## src/rtl/wb_writer.sv

```systemverilog
// Write-back sequencer: queues load and ALU/link results in program order and retires one per
// cycle into the register file write port. Optional same-cycle bypass via `WB_BYPASS_EN.
module wb_writer #(
  parameter int unsigned DEPTH = 4
) (
  input  logic                     clk,
  input  logic                     rst_n,
  input  logic                     LdValid,
  output logic                     LdReady,
  input  logic [4:0]               LdRegNum,
  input  logic [31:0]              LdData,
  input  logic                     AluValid,
  output logic                     AluReady,
  input  logic [4:0]               AluRegNum,
  input  logic [31:0]              AluData,
  input  logic                     AluJal,
  output logic [31:0]              WbData,
  output logic [4:0]               WbRegNum,
  output logic                     RegWrite,
  input  logic [4:0]               R1Num,
  input  logic [4:0]               R2Num,
  output logic                     Pend1,
  output logic                     Pend2,
  output logic [31:0]              Fwd1,
  output logic [31:0]              Fwd2,
  output logic [$clog2(DEPTH):0]   Count
);

  localparam int unsigned AW = $clog2(DEPTH);
  localparam int unsigned CW = AW + 1;

  logic [4:0]    reg_mem [DEPTH];
  logic [31:0]   dat_mem [DEPTH];
  logic [AW-1:0] rd_ptr_q, wr_ptr_q;
  logic [CW-1:0] count_q;

  logic          ld_acc, alu_acc, pop;
  logic [4:0]    alu_reg, first_r, enq0_r, enq1_r, wb_r;
  logic [31:0]   first_d, enq0_d, enq1_d, wb_d;
  logic          enq0_v, enq1_v;
  logic [1:0]    n_push;

  // Readiness uses start-of-cycle occupancy; a same-cycle pop does not free a slot.
  always_comb begin
    LdReady  = (count_q != CW'(DEPTH));
    AluReady = LdValid ? (count_q < CW'(DEPTH - 1)) : LdReady;
    ld_acc   = LdValid && LdReady;
    alu_acc  = AluValid && AluReady;
    alu_reg  = AluJal ? 5'd31 : AluRegNum;
    pop      = (count_q != '0);
  end

  always_comb begin
    first_r = ld_acc ? LdRegNum : alu_reg;
    first_d = ld_acc ? LdData : AluData;
    enq0_v  = ld_acc || alu_acc;
    enq0_r  = first_r;
    enq0_d  = first_d;
    enq1_v  = ld_acc && alu_acc;
    enq1_r  = alu_reg;
    enq1_d  = AluData;
    wb_r    = '0;
    wb_d    = '0;
    if (pop) begin
      wb_r = reg_mem[rd_ptr_q];
      wb_d = dat_mem[rd_ptr_q];
    end
`ifdef WB_BYPASS_EN
    else if (enq0_v) begin
      // Oldest accept goes straight to the port; any second accept takes the first slot.
      wb_r   = first_r;
      wb_d   = first_d;
      enq0_v = enq1_v;
      enq0_r = enq1_r;
      enq0_d = enq1_d;
      enq1_v = 1'b0;
    end
`endif
    n_push = {1'b0, enq0_v} + {1'b0, enq1_v};
  end

  assign WbRegNum = wb_r;
  assign WbData   = wb_d;
  assign RegWrite = (wb_r != 5'd0);
  assign Count    = count_q;

  always_ff @(posedge clk) begin
    if (enq0_v) begin
      reg_mem[wr_ptr_q] <= enq0_r;
      dat_mem[wr_ptr_q] <= enq0_d;
    end
    if (enq1_v) begin
      reg_mem[wr_ptr_q + AW'(1)] <= enq1_r;
      dat_mem[wr_ptr_q + AW'(1)] <= enq1_d;
    end
  end

  always_ff @(posedge clk or negedge rst_n) begin
    if (!rst_n) begin
      rd_ptr_q <= '0;
      wr_ptr_q <= '0;
      count_q  <= '0;
    end else begin
      rd_ptr_q <= rd_ptr_q + AW'(pop);
      wr_ptr_q <= wr_ptr_q + AW'(n_push);
      count_q  <= count_q + CW'(n_push) - CW'(pop);
    end
  end

  // Scan oldest to youngest so the last hit is the youngest match.
  function automatic logic [32:0] lookup(input logic [4:0] rn);
    logic [32:0]   res;
    logic [AW-1:0] idx;
    res = '0;
    for (int unsigned i = 0; i < DEPTH; i++) begin
      idx = rd_ptr_q + AW'(i);
      if ((CW'(i) < count_q) && (reg_mem[idx] == rn) && (rn != 5'd0)) begin
        res = {1'b1, dat_mem[idx]};
      end
    end
    return res;
  endfunction

  always_comb begin
    {Pend1, Fwd1} = lookup(R1Num);
    {Pend2, Fwd2} = lookup(R2Num);
  end

endmodule

```

## config.mk

```make
export PLATFORM = asap7
export DESIGN_NAME = wb_writer
export DESIGN_NICKNAME = d
export VERILOG_FILES = /design/src/rtl/wb_writer.sv
export SDC_FILE = /design/constraint.sdc
export NUM_CORES = 1
export LEC_CHECK = 0
export BUFFER_PORTS_ARGS = -buffer_cell BUFx2_ASAP7_75t_R
export CAP_MARGIN = 25
export CORE_ASPECT_RATIO = 1.4
export CORE_MARGIN = 0.75
export CORE_UTILIZATION = 61
export CORNER = TC
export DETAILED_ROUTE_END_ITERATION = 8
export GPL_TIMING_DRIVEN = 0
export PLACE_DENSITY = 0.91
export SETUP_SLACK_MARGIN = 10.0
export SYNTH_ARGS = -nofsm -noshare
export SYNTH_HDL_FRONTEND = slang
export SYNTH_SLANG_ARGS = --single-unit
```

## constraint.sdc

```tcl
# times in ps, capacitances in fF
create_clock -name clk -period 740 [get_ports clk]
set_input_delay 185 -clock clk [delete_from_list [all_inputs] [get_ports clk]]
set_output_delay 185 -clock clk [all_outputs]
set_load 3 [all_outputs]
```

== After elaboration in Yosys (flattened, before gate mapping) ==
Memories as Yosys holds them, arrays and structs flattened.
Index checks and enable logic that the tools add are counted.

* Register bits after elaboration: 7
* Word-level logic and storage cells: 70
* Input port bits: 89
* Bits in writable memories: 148
* Output and inout bits: 109
* Memories: 2

* Eq/ne operators: 9
* Reductions and logical operators: 24
* Order comparisons: 5
* Add/sub/neg operators: 9
* Multiplexer cells: 18

{| class="wikitable"
|+ Memories
! name !! words !! width !! rd ports !! clocked after Yosys merged registers in !! write ports !! line !! RTL
|-
| dat_mem || 4 || 32 || 4 || 0 || 2 || 33 || <nowiki>logic [31:0] dat_mem [DEPTH];</nowiki>
|-
| reg_mem || 4 || 5 || 4 || 0 || 2 || 32 || <nowiki>logic [4:0] reg_mem [DEPTH];</nowiki>
|}

{| class="wikitable"
|+ Operators with widths
! kind !! count
|-
| $mux 33 || 8
|-
| $mux 32 || 2
|-
| $eq 5x5->1 || 8
|-
| $logic_and 1x1->1 || 19
|-
| $mux 5 || 3
|-
| $reduce_bool 5->1 || 3
|-
| $lt 1x3->1 const A || 2
|-
| $lt 2x3->1 const A || 2
|-
| $mux 1 || 5
|-
| $add 2x1->2 const B || 2
|-
| $add 2x2->2 const B || 2
|-
| $add 3x2->3 || 1
|-
| $lt 3x2->1 const B || 1
|-
| $ne 3x3->1 const B || 1
|-
| $reduce_bool 3->1 || 1
|-
| $sub 3x1->3 || 1
|-
| $add 1x1->2 || 1
|-
| $add 2x1->2 || 1
|-
| $add 2x2->2 || 1
|-
| $logic_or 1x1->1 || 1
|}

== Longest topological paths before layout ==
Gate-level depths: netlist (run 1).
An unclocked memory read counts as a cell.

* Word-level depth: 8
* Depth in mapped cells: 12
* Gate-level depth less buffers: 9

== Worst setup path after synthesis (run 1) ==
OpenSTA, ideal clock, no wires.

* Kind: input to output
* Start: in R1Num[1]
* End: out Fwd1[11]
* Cell stages on the path: 10
* Path buffers: 3
* Slack: 71.3 ps
* Arrival time: 483.7 ps
* Required time: 555.0 ps
* Cells stage by stage: BUFx3 -> OR5x1 -> NAND2x1 -> AO221x1 -> OR2x2 -> BUFx3 -> BUFx2 -> OR4x1 -> OA211x2 -> AO21x2

* Longest elaborated chain between the ends: 7
* Elaborated cells between the ends (all ways): 17
* Classes of those cells: 4 x eq/ne; 4 x mux; 9 x reduce/logical

{| class="wikitable"
|+ Ends and longest elaborated chain
! item !! line !! RTL
|-
| from (decl) || 20 || <nowiki>input logic [4:0] R1Num,</nowiki>
|-
| $eq 5x5->1 || 117 || <nowiki>if ((CW'(i) < count_q) && (reg_mem[idx] == rn) && (rn != 5'd0)) begin</nowiki>
|-
| $logic_and 1x1->1 (2 in a row) || 117 ||
|-
| $mux 33 (3 in a row) || 117 ||
|-
| $mux 33 * || 117 ||
|-
| to (decl) || 24 || <nowiki>output logic [31:0] Fwd1,</nowiki>
|}

Every way passes the cells marked *; elsewhere a longest branch is shown, timed or not.

== Worst setup path after layout (run 1) ==
* Start: in R1Num[2]
* End: out Fwd1[1]

Same word-level chain as after synthesis.

==> results of run 1 <==
==> metrics by stage <==
stage | util, % | instance area, µm²
2_1_floorplan | - | 242.7
3_3_place_gp | 66.29 | 261.5
3_5_place_dp | 66.29 | 261.5
4_1_cts | 68.16 | 268.9
5_1_grt | 68.21 | 269.1
6_report | 68.21 | 269.1
==> report_power, final <==
part	internal, mW	switching [mW]
combinational	1.20	1.57
clock	0.185	0.118
sequential	0.499	0.126
==> registers in the layout, summed over array words and instances (netlist names) <==
name,flops
rd_ptr_q,2
reg_mem,20
wr_ptr_q,2
Count,3
dat_mem,128
==> layout make-up <==
type,count,area (µm²)
Buffer,226,18.24
Inverter,193,8.529
Tap cell,174,5.074
Timing Repair Buffer,190,13.88
Multi-Input combinational cell,1516,169.8
Tie cell,7,0.3062
Clock buffer,21,6.197
Fill cell,2008,125.4
Sequential cell,155,45.81
Clock inverter,11,1.196
==> metal layers <==
layer	track usage [%]	wire length [µm]	vias to the layer above
M4	7.281	1504	681
M7	1.271	57	-
M2	40.28	2124	12210
M3	40.45	3747	3116
M6	0.6229	39	20
M1	-	-	8293
M5	11.08	695	54
==> Yosys cell counts, types with 7 or more instances <==
| cell type | n | share of area, % |
|---|---|---|
| AND4x1 | 63 | 2.7 |
| AND3x1 | 7 | 0.25 |
| AND2x2 | 62 | 2.2 |
| BUFx6f | 10 | 0.60 |
| OR5x1 | 35 | 1.7 |
| AO21x2 | 29 | 1.2 |
| XOR2x2 | 7 | 0.46 |
| BUFx2 | 184 | 5.5 |
| OAI21x1 | 41 | 2.0 |
| AOI21x1 | 90 | 4.3 |
| AOI22x1 | 12 | 0.72 |
| AO21x1 | 198 | 7.1 |
| BUFx3 | 28 | 1.0 |
| NOR2x1 | 41 | 1.5 |
| INVx1 | 189 | 3.4 |
| DFFASRHQNx1 | 7 | 1.1 |
| XNOR2x2 | 15 | 0.99 |
| NAND2x1 | 193 | 7.0 |
| AO31x2 | 58 | 5.6 |
| OR3x1 | 34 | 1.2 |
| DFFHQNx1 | 148 | 18 |
| OR4x1 | 99 | 4.2 |
| OA21x2 | 107 | 4.5 |
| AO222x2 | 64 | 4.6 |
| OR2x2 | 20 | 0.72 |
| AO22x1 | 31 | 1.7 |
| OA211x2 | 284 | 14 |
==> kinds of logic (layout without fill, tap and decap cells) <==
group,after synthesis,count (layout),share of synthesized area (%)
simple gates,564,564,22.00
flops,155,155,18.89
xor+xnor,22,22,1.455
fa+ha+maj,2,2,0.1684
compound gates,928,928,46.42
buf+inv,419,641,11.03
other cells,1,7,0.01804
==> worst max-delay path by stage <==
stage | start | cells past startpoint | to | slack, ps
3_5_place_dp | R1Num[1] | 11 | Fwd1[11] | 10
5_1_grt | R1Num[0] | 11 | Fwd1[11] | 10
2_1_floorplan | R1Num[1] | 10 | Fwd1[11] | 71
4_1_cts | R1Num[3] | 11 | Fwd1[11] | 10
6_report | R1Num[2] | 11 | Fwd1[1] | 16
3_3_place_gp | R1Num[1] | 11 | Fwd1[11] | 15
==> critical path, delay by kind of cell <==
family | cells | cell delay (ps)
simple gates | 3 | 116
compound gates | 4 | 116
buf+inv | 4 | 117
==> repair_timing <==
action | in CTS | in global routing
endpoints found under the hold margin | 0 | 0
pin swaps | 1 | 1
cloned | 0 | 0
endpoints found under the setup margin | 1 | 21
gates resized for setup | 0 | 1
setup buffers | 0 | 2
==> flow_summary.yaml, run 1 <==
layout:
  fin_nets: 2397
  final_common_cell: "BUFx2"
  layout_common_cells: "BUFx2, OA211x2, AO21x1"
  drive_gt1_share_pct: 47.78
  final_cells: 2493
  syn_to_final_growth_pct: 10.98
  antennaDiodeCount: 0
place:
  port_buffers: 188
  post-dp-hpwl_mm: 6.404
  dp_cells: 2459
  preCtsSetupSlack_ps: 10.19
  place_congestion: 0.7280
synthesis:
  synth_cell_types: 47
  ys_ff_latch: 155
  ys.flop_type: "DFFHQNx1"
  yosysSeqAreaShare_pct: 18.89
  synth_warnings: 1
  synthesis.area_um2: 242.5
  synth_area_per_cell_um2: 0.1159
  async_reset_ff_share_pct: 4.516
  syn_inst: 2091
critical_path:
  r2r_cells: 10
  critPathKind: "in2out"
  critical_path_arrival_ps: 539
  r2r-start: "Count[1]"
  end_kind: "output port"
  rrSetupSlack_ps: 266
  crit_path_frequent_cell: "BUFx2"
  worstPathRequired_ps: 555
  crit_path_cell_trace: "BUFx2 > BUFx2 > NOR2x1 > OA211x2 > AO21x1 > OR4x1 > BUFx2 > OR4x1 > AOI221x1 > OA31x2 > BUFx2"
  crit_slowest_cell: "OR4x1"
  slowest_delay_ps: 55
  setup.worst_path.start_class: "input port"
  timing.rr.end: "dat_mem[3][15]"
  cp_max_fo: 10
worst_hold_path:
  hold_class: "reg2reg"
  hold_path_startpoint: "dat_mem[1][17]"
  hold_end: "dat_mem[1][17]"
  hold_depth: 1
floorplanning:
  dieHeight_um: 25.09
  num_io_pins: 198
  die-area_um2: 460.4
  start_util_pct: 61.46
  rows: 87
  die-width_um: 18.35
  core_area_um2: 394.5
timing:
  max_freq_ghz: 1.381
  setup_viol: 0
  fin_crit_sh_pct: 97.87
  rsz0062_at_grt: "false"
  relSlewSlack_pct: 64.61
  maxSlewViolCount: 0
  hold_viol: 0
  period_minus_slack_ps: 724.3
  worstMarginPinSlew_ps: 113.2
  clock_skew_ps: 8.748
  fin_ws_ps: 15.75
  whs_ps: 58.45
  setup_tns_ps: 0
power:
  power_mw: 3.697
  peakVddDrop_v: 0.004546
  p_per_area_mw_per_mm2: 13740
  p_leak_nw: 236.1
outcome:
  status: "finished, final reports clean"
detailed_routing:
  drtIter0Drc: 838
  via_per_inst: 9.777
  routedWlPerCell_um: 3.277
  vias: 24370
  routed_wl_mm: 8.169
  drtPass1Iterations: 6
  ant_nets: 0
  drc_errors: 0
cts:
  cts-root-buf: "BUFx8"
  numClockSinks: 155
  cts_hold_buf: 0
  cts_buffers: 17
  cts_tree: "done"
  clock_latency_ps: 82
  cts.reportedPaths.clkPinSlew_ps: 15
  clk_path_buf_depth: 2
  cts-htree-levels: 4
global_routing:
  grt_util_all_layers_pct: 20.45
  grt_pass1_vias: 21850
  grt_pass1_wl_mm: 11.76
  grt_max_degree: 17
  grt-ovfl-total: 0
run:
  drv_cap: 0
(Power assumes the default switching activity.)
==> inputs of run 2 (changes only) <==
- clock period: 740 -> 810 ps (I/O delays scaled with it)
==> flow_summary.yaml, run 2 (synthesis results as in run 1) <==
global_routing:
  grt_util_all_layers_pct: 20.45
  grt_busiest_layer: "M3"
  use_m4_pct: 7.281
  grtUsagem2_pct: 40.28
  grt_max_degree: 17
  grt_pass1_wl_mm: 11.76
  grt-ovfl-total: 0
  grtUsagem3_pct: 40.45
  grt_pass1_vias: 21840
detailed_routing:
  drtPass1Iterations: 6
  vias: 24430
  routedWlPerCell_um: 3.277
  ant_nets: 0
  drc_errors: 0
  routed_wl_mm: 8.164
  via_per_inst: 9.808
  drtIter0Drc: 926
layout:
  fin_nets: 2395
  drive_gt1_share_pct: 47.73
  final_cells: 2491
  syn_to_final_growth_pct: 10.90
  multi_input_area_um2: 169.8
  fillers: 2010
  final_common_cell: "BUFx2"
  layout_common_cells: "BUFx2, OA211x2, AO21x1"
  seqCellArea_um2: 45.81
  largest_reg_flops: 128
  antennaDiodeCount: 0
  regMostFlops: "dat_mem"
  fin_util_pct: 68.16
critical_path:
  crit_path_cell_trace: "BUFx3 > OR5x1 > NAND2x1 > AO221x1 > OR2x2 > BUFx3 > BUFx2 > OR4x1 > OA211x2 > AO21x2 > BUFx2"
  rrSetupSlack_ps: 335
  end_kind: "output port"
  r2r-start: "Count[1]"
  worstPathRequired_ps: 608
  cp_max_fo: 10
  timing.rr.end: "dat_mem[3][15]"
  crit_path_end: "Fwd1[11]"
  crit_start: "R1Num[1]"
  critical_path_arrival_ps: 566
  slowest_delay_ps: 47
  crit_slowest_cell: "OR4x1"
  setup.worst_path.start_class: "input port"
  critPathKind: "in2out"
  r2r_cells: 10
timing:
  worstMarginPinSlew_ps: 112.1
  period_minus_slack_ps: 768.7
  maxSlewViolCount: 0
  setup_tns_ps: 0
  rsz0062_at_grt: "false"
  hold_viol: 0
  fin_ws_ps: 41.28
  clock_skew_ps: 9.635
  setup_viol: 0
  fin_crit_sh_pct: 94.90
  relSlewSlack_pct: 64.96
  max_freq_ghz: 1.301
  whs_ps: 58.41
cts:
  cts_setup_buffers: 0
  cts.reportedPaths.clkPinSlew_ps: 15
  cts-root-buf: "BUFx8"
  cts_buffers: 17
  cts_tree: "done"
  cts-htree-levels: 4
  clk_path_buf_depth: 2
  cts_resized: 0
  numClockSinks: 155
  clock_latency_ps: 83
  cts_hold_buf: 0
floorplanning:
  die-area_um2: 460.4
  rows: 87
  core_area_um2: 394.5
  start_util_pct: 61.46
  num_io_pins: 198
  dieHeight_um: 25.09
  die-width_um: 18.35
place:
  preCtsSetupSlack_ps: 45.19
  post-dp-hpwl_mm: 6.404
  place_congestion: 0.7280
  port_buffers: 188
  dp_cells: 2459
worst_hold_path:
  hold_class: "reg2reg"
  hold_path_startpoint: "dat_mem[3][17]"
power:
  peakVddDrop_v: 0.004160
  p_leak_nw: 235.7
  p_per_area_mw_per_mm2: 12560
outcome:
  status: "finished, final reports clean"
run:
  drv_cap: 0
==> run 2: how the worst min path moves through the flow <==
stage	end	slack, ps	cells after the start
detailed placement	dat_mem[1][17]	58	1
CTS	dat_mem[1][17]	58	1
floorplan	dat_mem[1][2]	54	1
global placement	dat_mem[3][18]	58	1
finish	dat_mem[3][17]	58	1
global route	dat_mem[3][20]	59	1
==> run 2: critical path, delay by kind of cell <==
kind / cells / cell delay (ps)
AO/OA/AOI/OAI: 3 / 108
AND/OR/NAND/NOR: 4 / 134
buffers and inverters: 4 / 116
==> run 2: layout make-up <==
| cell class | instances | share of cell area, % |
|---|---|---|
| Multi-Input combinational cell | 1516 | 63.17 |
| Buffer | 226 | 6.778 |
| Sequential cell | 155 | 17.04 |
| Tap cell | 174 | 1.887 |
| Clock buffer | 21 | 2.305 |
| Clock inverter | 11 | 0.4446 |
| Tie cell | 7 | 0.1139 |
| Inverter | 193 | 3.172 |
| Timing Repair Buffer | 188 | 5.097 |
==> run 2: through the flow <==
stage                     area (µm²)  total power [mW]
after CTS                      268.9             3.303
after global placement         261.5             2.982
after floorplan                242.7             2.562
after detailed placement       261.5             3.028
after global routing           268.9             3.427
final                          268.9             3.376
==> run 2: routing by layer <==
| layer | wire (µm) | vias to the layer above |
|---|---|---|
| M7 | 57 | - |
| M3 | 3743 | 3112 |
| M6 | 52 | 18 |
| M2 | 2101 | 12260 |
| M4 | 1518 | 683 |
| M5 | 691 | 73 |
| M1 | - | 8289 |
==> run 2: report_power, final <==
group	switching, mW	internal [mW]
logic	1.44	1.09
clock network	0.108	0.169
registers	0.115	0.456
total	1.66	1.72
==> inputs of run 3 (changes only) <==
- CORE_UTILIZATION: 61 -> 62
- CTS_BUF_LIST: default -> BUFx4_ASAP7_75t_R BUFx8_ASAP7_75t_R
- PLACE_DENSITY: 0.91 -> 0.92
==> flow_summary.yaml, run 3 (synthesis results as in run 1) <==
outcome:
  status: "finished, final reports clean"
layout:
  fillers: 1978
  final_common_cell: "BUFx2"
  regMostFlops: "dat_mem"
  syn_to_final_growth_pct: 9.700
  largest_reg_flops: 128
  seqCellArea_um2: 45.81
  multi_input_area_um2: 169.8
  fin_nets: 2395
  antennaDiodeCount: 0
  layout_common_cells: "BUFx2, OA211x2, AO21x1"
  drive_gt1_share_pct: 47.73
global_routing:
  grt_pass1_vias: 21510
  grt_max_degree: 17
  grt_pass1_wl_mm: 11.59
  grt-ovfl-total: 0
  grt_util_all_layers_pct: 20.83
timing:
  max_freq_ghz: 1.298
  worstMarginPinSlew_ps: 107.1
  setup_tns_ps: 0
  relSlewSlack_pct: 66.54
  maxSlewViolCount: 0
  clock_skew_ps: 6.252
  period_minus_slack_ps: 770.3
  hold_viol: 0
  setup_viol: 0
  whs_ps: 58.37
  rsz0062_at_grt: "false"
  fin_crit_sh_pct: 95.10
power:
  clkPwrFrac_pct: 5.6
  p_leak_nw: 230.7
  p_int_mw: 1.635
  p_sw_share_pct: 50.10
  peakVddDrop_v: 0.006138
  p_seq_share_pct: 17.3
  pwr-share-comb_pct: 77.1
  p_per_area_mw_per_mm2: 12320
  switchingPower_mw: 1.642
detailed_routing:
  via_per_inst: 9.772
  wl_m4_mm: 1.580
  wirelength_m2_mm: 2.038
  routed_wl_mm: 8.114
  drc_errors: 0
  vias: 24320
  ant_nets: 0
  drtPass1Iterations: 5
  highest_layer: "M7"
  routedWlPerCell_um: 3.260
  drtIter0Drc: 802
  route.m3.wl_mm: 3.757
place:
  place_congestion: 0.7249
  port_buffers: 188
  post-dp-hpwl_mm: 6.379
floorplanning:
  core_area_um2: 387.4
  start_util_pct: 62.58
  die-width_um: 18.21
  num_io_pins: 198
  dieHeight_um: 24.90
  rows: 86
  die-area_um2: 453.4
worst_hold_path:
  hold_class: "reg2reg"
  hold_path_startpoint: "dat_mem[3][17]"
  hold_end: "dat_mem[3][17]"
  hold_depth: 1
critical_path:
  cp_max_fo: 10
  setup.worst_path.start_class: "input port"
  critPathKind: "in2out"
  rrSetupSlack_ps: 344
  worstPathRequired_ps: 608
  r2r-start: "Count[1]"
  r2r_cells: 10
  critical_path_arrival_ps: 568
  timing.rr.end: "dat_mem[3][15]"
  end_kind: "output port"
cts:
  cts_setup_buffers: 0
  clk_path_buf_depth: 2
  cts.reportedPaths.clkPinSlew_ps: 20
  cts-htree-levels: 4
  cts-root-buf: "BUFx8"
  cts_tree: "done"
  cts_buffers: 17
  numClockSinks: 155
  cts_resized: 0
  clock_latency_ps: 69
  cts_hold_buf: 0
run:
  drv_cap: 0
## run 3: worst max-delay path: stages
cell     delay (ps)
BUFx3            25
OR5x1            46
NAND2x1          14
AO221x1          40
OR2x2            27
BUFx3            28
BUFx2            40
OR4x1            47
OA211x2          41
AO21x2           26
BUFx2            24
## run 3: power by group through the flow
stage / Combinational, mW / Clock [mW] / Sequential (mW)
finish: 2.53 / 0.183 / 0.568
detailed placement: 2.45 / 0 / 0.575
floorplan: 2.00 / 0 / 0.559
CTS: 2.46 / 0.181 / 0.566
global placement: 2.41 / 0 / 0.570
global route: 2.57 / 0.188 / 0.574
## run 3: worst max path at each step
| stage | start | to | slack (ps) | depth (start not counted) |
|---|---|---|---|---|
| 2_1_floorplan | R1Num[1] | Fwd1[11] | 106 | 10 |
| 3_5_place_dp | R1Num[0] | Fwd1[13] | 46 | 11 |
| 4_1_cts | R1Num[0] | Fwd1[13] | 46 | 11 |
| 5_1_grt | R1Num[0] | Fwd1[12] | 35 | 11 |
| 3_3_place_gp | R1Num[1] | Fwd1[13] | 50 | 11 |
| 6_report | R1Num[0] | Fwd1[14] | 40 | 11 |
## run 3: through the flow
stage          total power, mW  worst slack [ps]  util, %  instances  cell area, µm²
2_1_floorplan            2.562             106.3        -       2097           242.7
3_3_place_gp             2.980             50.38    67.48       2457           261.4
3_5_place_dp             3.026             46.22    67.48       2457           261.4
4_1_cts                  3.204             45.53    68.65       2489           266.0
5_1_grt                  3.326             34.59    68.65       2489           266.0
6_report                 3.277             39.68    68.65       2489           266.0
## run 3: metal layers
layer  global-route usage (%)  vias to the layer above
M1                          -                     8289
M7                     0.4811                        -
M2                      41.21                    12150
M5                      10.53                       54
M4                      8.036                      659
M6                     0.6751                       10
M3                      41.62                     3160
## run 3: area by class of cell
| class | instances | share of cell area, % |
|---|---|---|
| Multi-Input combinational cell | 1516 | 63.86 |
| Sequential cell | 155 | 17.22 |
| Buffer | 226 | 6.852 |
| Timing Repair Buffer | 188 | 5.153 |
| Inverter | 193 | 3.207 |
| Tap cell | 172 | 1.886 |
| Clock buffer | 20 | 1.288 |
| Clock inverter | 12 | 0.4166 |
| Tie cell | 7 | 0.1151 |
